--- config.mk ---
export PLATFORM = asap7
export DESIGN_NAME = cla15_rr_arbiter
export DESIGN_NICKNAME = d
export VERILOG_FILES = /design/src/rtl/cla15_rr_arbiter.sv
export SDC_FILE = /design/constraint.sdc
export NUM_CORES = 1
export LEC_CHECK = 0
export BUFFER_PORTS_ARGS = -buffer_cell BUFx2_ASAP7_75t_R
export CAP_MARGIN = 10
export CORE_MARGIN = 3
export CORE_UTILIZATION = 35
export CORNER = BC
export CTS_CLUSTER_DIAMETER = 20
export DETAILED_ROUTE_END_ITERATION = 7
export GPL_ROUTABILITY_DRIVEN = 1
export SETUP_SLACK_MARGIN = 40.0
export SLEW_MARGIN = 20
export SYNTH_ARGS = -nofsm -noshare
export SYNTH_HDL_FRONTEND = slang
export SYNTH_SLANG_ARGS = --single-unit
--- constraint.sdc ---
# times in ps, capacitances in fF
create_clock -name i_clk -period 820 [get_ports i_clk]
set_input_delay 82 -clock i_clk [delete_from_list [all_inputs] [get_ports i_clk]]
set_output_delay 82 -clock i_clk [all_outputs]
set_load 2 [all_outputs]
--- src/rtl/cla15_rr_arbiter.sv ---
// Round-robin front end for a shared 15-bit carry-lookahead adder.
// Arbitrates N_REQ valid/ready requesters. It registers the winning operands
// (stage A), which drive the external adder. It registers the adder sum with the
// requester ID (stage B) and presents that pair on one valid/ready response channel.
// Ports:
//   i_clk, i_rst               clock, async active-high reset
//   i_req_valid/add1/add2      per-requester requests, operands packed k*WIDTH
//   o_req_ready                one-hot accept strobe (combinational)
//   o_add1/o_add2              operands to the adder (from stage A)
//   i_add_result               adder sum, carry-out in MSB
//   o_rsp_valid/id/result      response channel (stage B), i_rsp_ready from consumer
//   o_busy                     either stage holds data
//   o_done_cnt                 completed responses, wraps
module cla15_rr_arbiter #(
   parameter int unsigned N_REQ = 4,
   parameter int unsigned WIDTH = 15,
   parameter int unsigned ID_W  = 2,
   parameter int unsigned CNT_W = 16
) (
   input  logic                   i_clk,
   input  logic                   i_rst,
   input  logic [N_REQ-1:0]       i_req_valid,
   input  logic [N_REQ*WIDTH-1:0] i_req_add1,
   input  logic [N_REQ*WIDTH-1:0] i_req_add2,
   output logic [N_REQ-1:0]       o_req_ready,
   output logic [WIDTH-1:0]       o_add1,
   output logic [WIDTH-1:0]       o_add2,
   input  logic [WIDTH:0]         i_add_result,
   output logic                   o_rsp_valid,
   output logic [ID_W-1:0]        o_rsp_id,
   output logic [WIDTH:0]         o_rsp_result,
   input  logic                   i_rsp_ready,
   output logic                   o_busy,
   output logic [CNT_W-1:0]       o_done_cnt
);

   localparam int unsigned RES_W = WIDTH + 1;

   logic              op_valid_q, op_valid_d;
   logic [ID_W-1:0]   op_id_q, op_id_d;
   logic [WIDTH-1:0]  op_add1_q, op_add1_d;
   logic [WIDTH-1:0]  op_add2_q, op_add2_d;
   logic              rsp_valid_q, rsp_valid_d;
   logic [ID_W-1:0]   rsp_id_q, rsp_id_d;
   logic [RES_W-1:0]  rsp_result_q, rsp_result_d;
   logic [CNT_W-1:0]  done_cnt_q, done_cnt_d;
   logic [ID_W-1:0]   last_grant_q, last_grant_d;

   logic              found;
   logic [ID_W-1:0]   win;
   logic [N_REQ-1:0]  vld_sh;
   logic              above;
   logic              adv_b;
   logic              can_accept;
   logic              accept;
   logic              rsp_hs;

   // Round-robin search: first pass takes indices above last_grant, second pass wraps.
   always_comb begin
      found  = 1'b0;
      win    = '0;
      vld_sh = '0;
      above  = 1'b0;
      for (int unsigned pass = 0; pass < 2; pass++) begin
         for (int unsigned k = 0; k < N_REQ; k++) begin
            vld_sh = i_req_valid >> k;
            above  = (k > 32'(last_grant_q));
            if (!found && vld_sh[0] && (above == (pass == 0))) begin
               found = 1'b1;
               win   = ID_W'(k);
            end
         end
      end
   end

   assign adv_b      = op_valid_q && (!rsp_valid_q || i_rsp_ready);
   assign can_accept = !op_valid_q || adv_b;
   // Ready is held low during reset so nothing is accepted into clearing registers.
   assign accept     = found && can_accept && !i_rst;
   assign rsp_hs     = rsp_valid_q && i_rsp_ready;

   assign o_req_ready = accept ? (N_REQ'(1) << win) : '0;

   // Next state for both pipeline stages, the grant pointer and the counter.
   always_comb begin
      op_valid_d   = op_valid_q;
      op_id_d      = op_id_q;
      op_add1_d    = op_add1_q;
      op_add2_d    = op_add2_q;
      rsp_valid_d  = rsp_valid_q;
      rsp_id_d     = rsp_id_q;
      rsp_result_d = rsp_result_q;
      done_cnt_d   = done_cnt_q;
      last_grant_d = last_grant_q;

      if (adv_b) begin
         rsp_valid_d  = 1'b1;
         rsp_id_d     = op_id_q;
         rsp_result_d = i_add_result;
         op_valid_d   = 1'b0;
      end else if (rsp_hs) begin
         rsp_valid_d  = 1'b0;
      end

      if (accept) begin
         op_valid_d   = 1'b1;
         op_id_d      = win;
         op_add1_d    = WIDTH'(i_req_add1 >> (32'(win) * WIDTH));
         op_add2_d    = WIDTH'(i_req_add2 >> (32'(win) * WIDTH));
         last_grant_d = win;
      end

      if (rsp_hs) begin
         done_cnt_d = done_cnt_q + CNT_W'(1);
      end
   end

   // State registers; the pointer resets to the last index so requester 0 wins first.
   always_ff @(posedge i_clk or posedge i_rst) begin
      if (i_rst) begin
         op_valid_q   <= 1'b0;
         op_id_q      <= '0;
         op_add1_q    <= '0;
         op_add2_q    <= '0;
         rsp_valid_q  <= 1'b0;
         rsp_id_q     <= '0;
         rsp_result_q <= '0;
         done_cnt_q   <= '0;
         last_grant_q <= ID_W'(N_REQ - 1);
      end else begin
         op_valid_q   <= op_valid_d;
         op_id_q      <= op_id_d;
         op_add1_q    <= op_add1_d;
         op_add2_q    <= op_add2_d;
         rsp_valid_q  <= rsp_valid_d;
         rsp_id_q     <= rsp_id_d;
         rsp_result_q <= rsp_result_d;
         done_cnt_q   <= done_cnt_d;
         last_grant_q <= last_grant_d;
      end
   end

   assign o_add1       = op_add1_q;
   assign o_add2       = op_add2_q;
   assign o_rsp_valid  = rsp_valid_q;
   assign o_rsp_id     = rsp_id_q;
   assign o_rsp_result = rsp_result_q;
   assign o_done_cnt   = done_cnt_q;
   assign o_busy       = op_valid_q || rsp_valid_q;

endmodule

==> results of run 1 <==
==> power by group <==
group	switching, mW	internal (mW)	total, mW
clock	0.0551	0.0328	0.0879
sequential	0.0302	0.170	0.201
combinational	0.161	0.149	0.310
total	0.246	0.352	0.599
==> layout by cell type, fill, tap and decap left out, types with 7 or more instances in the layout <==
cell,netlist,final
BUFx2_ASAP7_75t_R,38,212
NAND2x1_ASAP7_75t_R,112,112
INVx1_ASAP7_75t_R,102,101
DFFASRHQNx1_ASAP7_75t_R,70,70
TIEHIx1_ASAP7_75t_R,1,70
OAI21x1_ASAP7_75t_R,33,33
OA211x2_ASAP7_75t_R,32,32
AO21x1_ASAP7_75t_R,32,32
AO32x1_ASAP7_75t_R,31,31
OR5x1_ASAP7_75t_R,31,31
OA21x2_ASAP7_75t_R,23,23
XNOR2x2_ASAP7_75t_R,11,11
BUFx4_ASAP7_75t_R,0,9
NOR2x1_ASAP7_75t_R,7,7
==> worst paths after layout <==
| check | startpoint | endpoint | slack [ps] | depth (start not counted) |
|---|---|---|---|---|
| max in group asynchronous | i_rst | o_add1[1] | 685 | 3 |
| min reg2reg | op_id_q[1] | op_id_q[1] | 39 | 1 |
| max reg2reg | last_grant_q[1] | o_add2[0] | 457 | 6 |
| min | i_rst | o_rsp_result[6] | 39 | 2 |
| min in group i_clk | op_id_q[1] | op_id_q[1] | 39 | 1 |
| max | last_grant_q[0] | o_req_ready[3] | 410 | 5 |
==> sequential cells by signal (all words and copies together) (netlist names) <==
signal	count
o_rsp_id	2
o_rsp_result	16
o_rsp_valid	1
o_done_cnt	16
o_add2	15
last_grant_q	2
o_add1	15
op_id_q	2
op_valid_q	1
==> per-layer routing <==
layer	track usage, %	up-vias
M6	0	0
M2	12.79	3197
M5	5.700	2
M4	4.391	158
M7	0	-
M1	-	2358
M3	10.34	440
==> logic make-up after synthesis <==
| group | Yosys count | share of synthesized area [%] |
|---|---|---|
| other | 1 | 0.06109 |
| flip-flops | 70 | 37.06 |
| buffers and inverters | 154 | 12.87 |
| AO/OA/AOI/OAI | 158 | 24.19 |
| XOR/XNOR | 12 | 2.708 |
| AND/OR/NAND/NOR | 177 | 23.11 |
==> per-stage QoR <==
stage | area, µm² | setup slack [ps]
2_1_floorplan | 74.62 | 408.6
3_3_place_gp | 88.82 | 421.2
3_5_place_dp | 88.82 | 420.3
4_1_cts | 90.43 | 408.2
5_1_grt | 90.43 | 394.6
6_report | 90.43 | 410.2
==> critical path: stages (launching register included) <==
cell	delay [ps]
DFFASRHQNx1_ASAP7_75t_R	59
AOI22x1_ASAP7_75t_R	21
NOR2x1_ASAP7_75t_R	62
OR3x1_ASAP7_75t_R	90
AND3x1_ASAP7_75t_R	28
BUFx2_ASAP7_75t_R	16
==> area by class of cell <==
class	count	area (µm²)	share of cell area (%)
Inverter	102	4.476	4.950
Tap cell	104	3.033	3.354
Multi-Input combinational cell	347	35.82	39.62
Tie cell	70	3.062	3.386
Sequential cell	70	26.54	29.35
Clock buffer	9	0.9185	1.016
Timing Repair Buffer	217	15.89	17.57
Clock inverter	7	0.6853	0.7578
==> flow_metrics.py, run 1 <==
metrics = {
    "status": {
        "status": "completed",
    },
    "logic_synthesis": {
        "most_numerous_cell_types_in_the_synthesized_netlist": "NAND2x1_ASAP7_75t_R, INVx1_ASAP7_75t_R, DFFASRHQNx1_ASAP7_75t_R, BUFx2_ASAP7_75t_R, OAI21x1_ASAP7_75t_R",
        "post_synth_arst_share_pct": 100.0,
        "netlist_area_um2": 71.60,
        "synthesis.instances": 572,
        "netlist_top_cells_area": "DFFASRHQNx1_ASAP7_75t_R, NAND2x1_ASAP7_75t_R, INVx1_ASAP7_75t_R",
        "synth_top_cell_area_share_pct": 37.06,
        "syn_area_per_cell_um2": 0.1252,
        "synth_top_cell_by_area": "DFFASRHQNx1_ASAP7_75t_R",
        "synth_cell_types": 29,
        "seq_area_frac_synth_pct": 37.06,
        "yosys.cell_count.top_type": "NAND2x1_ASAP7_75t_R",
        "synth_top_flop_cell": "DFFASRHQNx1_ASAP7_75t_R",
        "synthesis.yosys.warnings": 1,
        "synth_seq_cells": 70,
    },
    "placed_design": {
        "place_hpwl_um": 1824,
        "post-place-cells": 910,
        "number_of_buffer_cells_added_on_primary_ports": 212,
        "finalWeightedCongestion": 0.5375,
    },
    "timing": {
        "finalSetupViolCount": 0,
        "drv_slew": 0,
        "rsz0062_at_grt": "false",
        "period_share_pct": 49.98,
        "period_minus_slack_ps": 409.8,
        "timing.fmax_mhz": 2440,
        "fin_worst_hold_slack_ps": 38.93,
        "timing_worst_slew_pin_value_ps": 228.6,
        "slew_headroom_pct": 28.57,
        "timing.final.hold_violations": 0,
        "tns_ps": 0,
        "clk_skew_ps": 3.176,
    },
    "cts": {
        "cts_tree": "done",
        "post-cts-setup-buffer-count": 0,
        "cts_sinks": 70,
        "clk-insertion-delay-late_ps": 49,
        "number_of_buffers_created_by_cts": 9,
        "clockBufferDepth": 2,
        "postCtsResizedCells": 0,
        "cts-hold-fix-buffers": 0,
        "cts-htree-levels": 3,
        "root_buffer": "BUFx4_ASAP7_75t_R",
        "cts.clk_slew.worst_paths_ps": 20,
    },
    "layout": {
        "post_layout_nonfiller_instances": 926,
        "diodes": 0,
        "fin_util_pct": 45.18,
        "syn2layout_area_growth_pct": 26.29,
        "post_route_cells_drive_above_1_share_pct": 37.59,
        "n_fill_cell": 1179,
        "final_nets": 960,
    },
    "drt": {
        "wl_m4_um": 352,
        "wire_per_inst_um": 2.515,
        "drc": 0,
        "m3WireLength_um": 878,
        "first_iteration_detailed_routing_drc_count": 236,
        "wl_m2_um": 766,
        "routed_vias": 6155,
        "per_cell_via_count_in_the_routed_design": 6.647,
        "drt_first_pass_iters": 4,
        "finalWirelength_um": 2329,
        "ant_nets": 0,
    },
    "floorplan": {
        "io_pins": 213,
        "fp.dieH_um": 20.30,
        "initial_utilization_pct": 35.77,
        "chipWidth_um": 20.30,
        "design.die.area_um2": 412.2,
        "core_um2": 200.2,
        "floorplan.rows": 52,
    },
    "grt": {
        "grt_pass1_vias": 5709,
        "grt.total_usage_pct": 6.600,
        "grt_first_pass_wirelength_um": 3339,
        "grt_max_degree": 64,
        "gr-total-overflow": 0,
    },
    "worst_setup_path": {
        "critical_path_class": "reg -> out",
        "critPathLaunchType": "flip-flop",
        "critPathCaptureType": "output port",
        "worst-endpoint-arrival_ps": 328,
        "critical_path.max_fanout": 31,
        "crit_required_ps": 738,
    },
    "worst_hold_path": {
        "worst_hold_path_type": "in -> async",
    },
    "pwr": {
        "power_leakage_nw": 43.94,
        "power.ir.vdd_worst_mv": 1.428,
        "total_power_of_the_final_layout_uw": 598.9,
        "power_per_cell_area_nw_per_um2": 6623,
    },
    "run": {
        "max_cap_violations": 0,
    },
}
Power figures use the tool's default switching activity.
==> inputs of run 2 (changes only) <==
Settings changed: ABC_AREA from default to 1.
Clock period 820 ps to 385 ps, I/O delays scaled along.
==> flow_metrics.py, run 2 <==
metrics = {
    "logic_synthesis": {
        "most_numerous_cell_types_in_the_synthesized_netlist": "INVx1_ASAP7_75t_R, OAI21x1_ASAP7_75t_R, NOR2x1_ASAP7_75t_R, DFFASRHQNx1_ASAP7_75t_R, AOI21x1_ASAP7_75t_R",
        "yosys.cell_count.top_type": "INVx1_ASAP7_75t_R",
        "post_synth_arst_share_pct": 100.0,
        "syn_area_per_cell_um2": 0.1261,
        "synth_top_flop_cell": "DFFASRHQNx1_ASAP7_75t_R",
        "synthesis.yosys.warnings": 1,
        "synth_cell_types": 22,
        "netlist_top_cells_area": "DFFASRHQNx1_ASAP7_75t_R, OAI21x1_ASAP7_75t_R, AOI21x1_ASAP7_75t_R",
        "netlist_area_um2": 72.36,
        "synth_top_cell_by_area": "DFFASRHQNx1_ASAP7_75t_R",
        "synth_seq_cells": 70,
        "seq_area_frac_synth_pct": 36.67,
        "synth_top_cell_area_share_pct": 36.67,
        "synthesis.instances": 574,
    },
    "floorplan": {
        "design.die.area_um2": 415.3,
        "initial_utilization_pct": 36.02,
        "io_pins": 213,
        "fp.dieH_um": 20.38,
        "core_um2": 200.9,
        "floorplan.rows": 52,
        "chipWidth_um": 20.38,
    },
    "timing": {
        "drv_slew": 0,
        "finalSetupViolCount": 0,
        "rsz0062_at_grt": "false",
        "timing.final.hold_violations": 0,
        "period_share_pct": 85.64,
        "slew_headroom_pct": 52.72,
        "timing_worst_slew_pin_value_ps": 151.3,
        "timing.fmax_mhz": 3033,
        "period_minus_slack_ps": 329.7,
        "final.setup.worst_slack_ps": 55.30,
        "tns_ps": 0,
        "clk_skew_ps": 2.890,
    },
    "layout": {
        "diodes": 0,
        "fin_area_um2": 95.88,
        "seq_area_um2": 26.54,
        "post_layout_nonfiller_instances": 973,
        "syn2layout_area_growth_pct": 32.50,
        "post_route_cells_drive_above_1_share_pct": 32.91,
        "final_nets": 1007,
        "layout_commonest_cell": "BUFx2_ASAP7_75t_R",
        "highest_count_cells_in_the_layout_ignoring_fill_and_taps": "BUFx2_ASAP7_75t_R, INVx1_ASAP7_75t_R, OAI21x1_ASAP7_75t_R, NOR2x1_ASAP7_75t_R",
        "multi_input_area_um2": 37.98,
        "n_fill_cell": 1166,
    },
    "pwr": {
        "power.ir.vdd_worst_mv": 2.866,
        "power_per_cell_area_nw_per_um2": 14790,
        "power_leakage_nw": 45.60,
    },
    "drt": {
        "finalWirelength_um": 2181,
        "drt_first_pass_iters": 4,
        "drc": 0,
        "routed_vias": 5791,
        "per_cell_via_count_in_the_routed_design": 5.952,
        "ant_nets": 0,
        "wire_per_inst_um": 2.242,
        "first_iteration_detailed_routing_drc_count": 110,
    },
    "cts": {
        "post-cts-setup-buffer-count": 0,
        "clk-insertion-delay-late_ps": 48,
        "clockBufferDepth": 2,
        "cts_sinks": 70,
        "cts.clk_slew.worst_paths_ps": 18,
        "cts_tree": "done",
        "cts-htree-levels": 3,
        "number_of_buffers_created_by_cts": 9,
        "root_buffer": "BUFx4_ASAP7_75t_R",
    },
    "placed_design": {
        "place_ws_ps": 94.21,
        "number_of_buffer_cells_added_on_primary_ports": 212,
        "post-place-cells": 937,
        "finalWeightedCongestion": 0.5411,
        "place_hpwl_um": 1793,
        "dpl-instance-area_um2": 92.55,
    },
    "worst_setup_path": {
        "reg2reg_slack_ps": 81,
        "critical_path.max_fanout": 28,
        "crit_required_ps": 347,
        "r2r_cells": 9,
        "critical_path_class": "reg -> out",
        "critPathLaunchType": "flip-flop",
        "worst-endpoint-arrival_ps": 291,
        "critPathCaptureType": "output port",
        "regToRegEndpoint": "o_add2[14]",
        "crit_slowest_cell": "DFFASRHQNx1_ASAP7_75t_R",
        "reg2reg_from": "last_grant_q[1]",
        "timing.critical_path.cells": "OAI21x1, NAND2x1, NOR3x1, INVx1, OAI21x1, BUFx3, AND3x1, BUFx2",
        "slowest_delay_ps": 56,
        "critical_path.most_common_cell": "OAI21x1_ASAP7_75t_R",
    },
    "grt": {
        "grt.total_usage_pct": 6.238,
        "grt_pass1_vias": 5473,
        "gr-total-overflow": 0,
        "grt_first_pass_wirelength_um": 3166,
        "grt_max_degree": 45,
    },
    "worst_hold_path": {
        "worst_hold_path_type": "in -> reg",
        "min_delay_path_depth": 3,
        "hold-path-endpoint": "o_add2[9]",
        "min_from": "i_req_add2[9]",
    },
    "run": {
        "max_cap_violations": 0,
    },
    "status": {
        "status": "completed",
    },
}
[run 2: cell types whose count changed after synthesis, moves of 11 or more]
cell	previous run	this run
OA21x2_ASAP7_75t_R	23	3
AO32x1_ASAP7_75t_R	31	0
AOI21x1_ASAP7_75t_R	3	63
NAND2x1_ASAP7_75t_R	112	26
OR5x1_ASAP7_75t_R	31	0
INVx1_ASAP7_75t_R	102	121
AND4x1_ASAP7_75t_R	0	19
NAND3x1_ASAP7_75t_R	0	26
XOR2x2_ASAP7_75t_R	0	14
XNOR2x2_ASAP7_75t_R	11	0
NOR2x1_ASAP7_75t_R	7	71
OAI21x1_ASAP7_75t_R	33	76
OA211x2_ASAP7_75t_R	32	0
[run 2: kinds of logic (layout without fill, tap and decap cells)]
group                     after synthesis  after routing  share of synthesized area, %
AOI/OAI and AO/OA                     176            176                         27.00
xor gates and xnor gates               14             14                         3.103
and+or+nand+nor                       156            156                         22.12
buffers and inverters                 157            383                         11.04
other                                   1             70                       0.06045
DFF                                    70             70                         36.67
[run 2: final cells by class]
cell class | instances | share of cell area [%]
clock buffer | 12 | 1.460
clock inverter | 4 | 0.3498
inverter | 122 | 5.596
multi-input combinational | 346 | 39.61
sequential | 70 | 27.68
tap | 104 | 3.163
tie | 70 | 3.193
timing repair buffer | 245 | 18.95
[run 2: what timing repair did]
| action | 4_1_cts | 5_1_grt |
|---|---|---|
| gates resized for setup | 0 | 1 |
| endpoints found under the setup margin | 0 | 1 |
| hold buffers | 0 | 20 |
| endpoints found under the hold margin | 0 | 20 |
[run 2: worst max-delay path: cells and delay by family, from the launching register on]
kind | cells | cell delay (ps)
AOI/OAI and AO/OA | 2 | 53
and+or+nand+nor | 3 | 59
DFF | 1 | 56
buffers and inverters | 3 | 69
[run 2: metal layers]
| layer | up-vias | global-route usage [%] | share of wire, % | routed length (µm) |
|---|---|---|---|---|
| M2 | 2962 | 11.84 | 33 | 712 |
| M5 | 2 | 4.576 | 12 | 270 |
| M6 | 0 | 0 | 0 | 0 |
| M1 | 2330 | - | - | - |
| M3 | 357 | 9.399 | 36 | 794 |
| M7 | - | 0 | 0 | 0 |
| M4 | 140 | 5.702 | 18 | 403 |
[run 2: report_power, final]
part,internal (mW),switching (mW),leakage [nW]
Clock,0.0944,0.106,1.35
Combinational,0.320,0.466,36.0
Sequential,0.379,0.0529,8.20
[run 2: how the worst max path moves through the flow]
| stage | startpoint | endpoint | slack [ps] | depth (start not counted) |
|---|---|---|---|---|
| finish | last_grant_q[1] | o_req_ready[2] | 55 | 8 |
| global route | last_grant_q[1] | o_req_ready[0] | 41 | 8 |
| CTS | last_grant_q[1] | o_req_ready[3] | 44 | 9 |
| detailed placement | i_req_valid[3] | o_add2[14] | 94 | 9 |
| global placement | i_req_valid[3] | o_req_ready[3] | 95 | 10 |
| floorplan | last_grant_q[1] | o_req_ready[1] | 125 | 8 |
[run 2: stage by stage]
stage               total power [mW]  hold WS, ps  util (%)
floorplan                      1.031        38.07         -
global placement               1.232        39.56     46.07
detailed placement             1.234        39.99     46.07
CTS                            1.433      0.05070     46.93
global route                   1.486       0.3833     47.72
finish                         1.418        3.613     47.72
==> inputs of run 3 (changes only) <==
Settings changed: ABC_AREA 1 to default.
==> flow_metrics.py, run 3 (synthesis results as in run 1) <==
metrics = {
    "cts": {
        "number_of_buffers_created_by_cts": 9,
        "clk-insertion-delay-late_ps": 49,
        "clockBufferDepth": 2,
        "cts_tree": "done",
        "cts-htree-levels": 3,
        "postCtsResizedCells": 0,
        "root_buffer": "BUFx4_ASAP7_75t_R",
        "cts.clk_slew.worst_paths_ps": 20,
        "cts_sinks": 70,
    },
    "worst_hold_path": {
        "min_from": "i_add_result[13]",
        "min_delay_path_depth": 2,
        "worst_hold_path_type": "in -> reg",
        "hold-path-endpoint": "o_rsp_result[13]",
    },
    "timing": {
        "timing.fmax_mhz": 3198,
        "slew_headroom_pct": 43.19,
        "clk_skew_ps": 3.981,
        "finalSetupViolCount": 0,
        "drv_slew": 0,
        "tns_ps": 0,
        "period_share_pct": 81.22,
        "period_minus_slack_ps": 312.7,
        "timing.final.hold_violations": 0,
        "timing_worst_slew_pin_value_ps": 181.8,
        "rsz0062_at_grt": "false",
    },
    "worst_setup_path": {
        "regToRegEndpoint": "o_add2[0]",
        "worst-endpoint-arrival_ps": 274,
        "reg2reg_from": "last_grant_q[0]",
        "critical_path_class": "reg -> out",
        "critPathCaptureType": "output port",
        "critical_path.max_fanout": 22,
        "reg2reg_slack_ps": 104,
        "timing.critical_path.cells": "AND2x2, AO221x2, BUFx3, AND3x1, BUFx2",
        "critPathLaunchType": "flip-flop",
        "crit_required_ps": 347,
        "crit_slowest_cell": "DFFASRHQNx1_ASAP7_75t_R",
        "slowest_delay_ps": 63,
        "r2r_cells": 6,
    },
    "floorplan": {
        "core_um2": 200.2,
        "fp.dieH_um": 20.30,
        "io_pins": 213,
        "initial_utilization_pct": 35.77,
        "floorplan.rows": 52,
        "design.die.area_um2": 412.2,
        "chipWidth_um": 20.30,
    },
    "drt": {
        "per_cell_via_count_in_the_routed_design": 6.566,
        "ant_nets": 0,
        "drc": 0,
        "drt_first_pass_iters": 5,
        "wire_per_inst_um": 2.517,
        "first_iteration_detailed_routing_drc_count": 145,
        "routed_vias": 6205,
        "finalWirelength_um": 2379,
    },
    "layout": {
        "final_nets": 979,
        "layout_commonest_cell": "BUFx2_ASAP7_75t_R",
        "diodes": 0,
        "n_fill_cell": 1176,
        "highest_count_cells_in_the_layout_ignoring_fill_and_taps": "BUFx2_ASAP7_75t_R, NAND2x1_ASAP7_75t_R, INVx1_ASAP7_75t_R, DFFASRHQNx1_ASAP7_75t_R, TIEHIx1_ASAP7_75t_R",
        "syn2layout_area_growth_pct": 28.83,
        "post_route_cells_drive_above_1_share_pct": 39.00,
        "post_layout_nonfiller_instances": 945,
        "fin_util_pct": 46.09,
    },
    "placed_design": {
        "post-place-cells": 918,
        "place_hpwl_um": 1882,
        "number_of_buffer_cells_added_on_primary_ports": 212,
        "finalWeightedCongestion": 0.5470,
    },
    "grt": {
        "gr-total-overflow": 0,
        "grt.total_usage_pct": 6.760,
        "grt_first_pass_wirelength_um": 3418,
        "grt_max_degree": 66,
        "grt_pass1_vias": 5741,
    },
    "pwr": {
        "power_leakage_nw": 45.14,
        "power.ir.vdd_worst_mv": 2.734,
        "power_per_cell_area_nw_per_um2": 13860,
    },
    "run": {
        "max_cap_violations": 0,
    },
    "status": {
        "status": "completed",
    },
}
-- run 3: worst max-delay path, delay by kind of cell, from the launching register on --
kind                   cells  cell delay, ps
flip-flops                 1              63
AO/OA/AOI/OAI              1              54
buffers and inverters      2              57
AND/OR/NAND/NOR            2              48
-- run 3: layer usage --
metal	wire, µm	global-route usage (%)
M2	826	13.23
M3	894	10.58
M4	325	4.184
M5	333	6.019
M6	0	0
M7	0	0
-- run 3: area by class of cell --
class	instances	area (µm²)	share of cell area, %
repair buffers	236	17.51	18.98
clock buffers	9	0.9185	0.9957
clock inverters	7	0.8894	0.9641
multi-input cells	347	35.82	38.83
inverters	102	4.476	4.852
well taps	104	3.033	3.287
flip-flops and latches	70	26.54	28.77
tie cells	70	3.062	3.319
-- run 3: metrics by stage --
step / hold slack [ps] / area, µm² / setup WS, ps / power [mW]
final: 3.572 / 92.25 / 72.29 / 1.279
after CTS: 0.7047 / 91.52 / 67.30 / 1.294
after global placement: 40.68 / 89.64 / 110.8 / 1.106
after global routing: 0.01902 / 92.25 / 58.69 / 1.337
after floorplan: 37.02 / 74.62 / 60.61 / 0.9505
after detailed placement: 39.84 / 89.64 / 107.7 / 1.108
-- run 3: power breakdown --
part	switching [mW]	internal, mW	leakage, nW	total [mW]
logic	0.346	0.319	35.7	0.664
clock network	0.118	0.0698	1.22	0.187
registers	0.0637	0.363	8.22	0.427
total	0.527	0.752	45.1	1.28
-- run 3: repair_timing --
item                       in CTS  in global routing
setup buffers                   0                  0
hold buffers                    1                 10
hold endpoints to repair        5                 10
setup endpoints to repair       0                  0
-- run 3: how the worst max path moves through the flow --
stage	end	from	slack [ps]	depth (start not counted)
after floorplan	o_req_ready[0]	i_rst	61	4
after global placement	o_add2[3]	last_grant_q[1]	111	6
after detailed placement	o_add2[4]	last_grant_q[1]	108	6
after CTS	o_req_ready[0]	last_grant_q[1]	67	5
after global routing	o_req_ready[0]	last_grant_q[1]	59	5
final	o_req_ready[0]	last_grant_q[1]	72	5
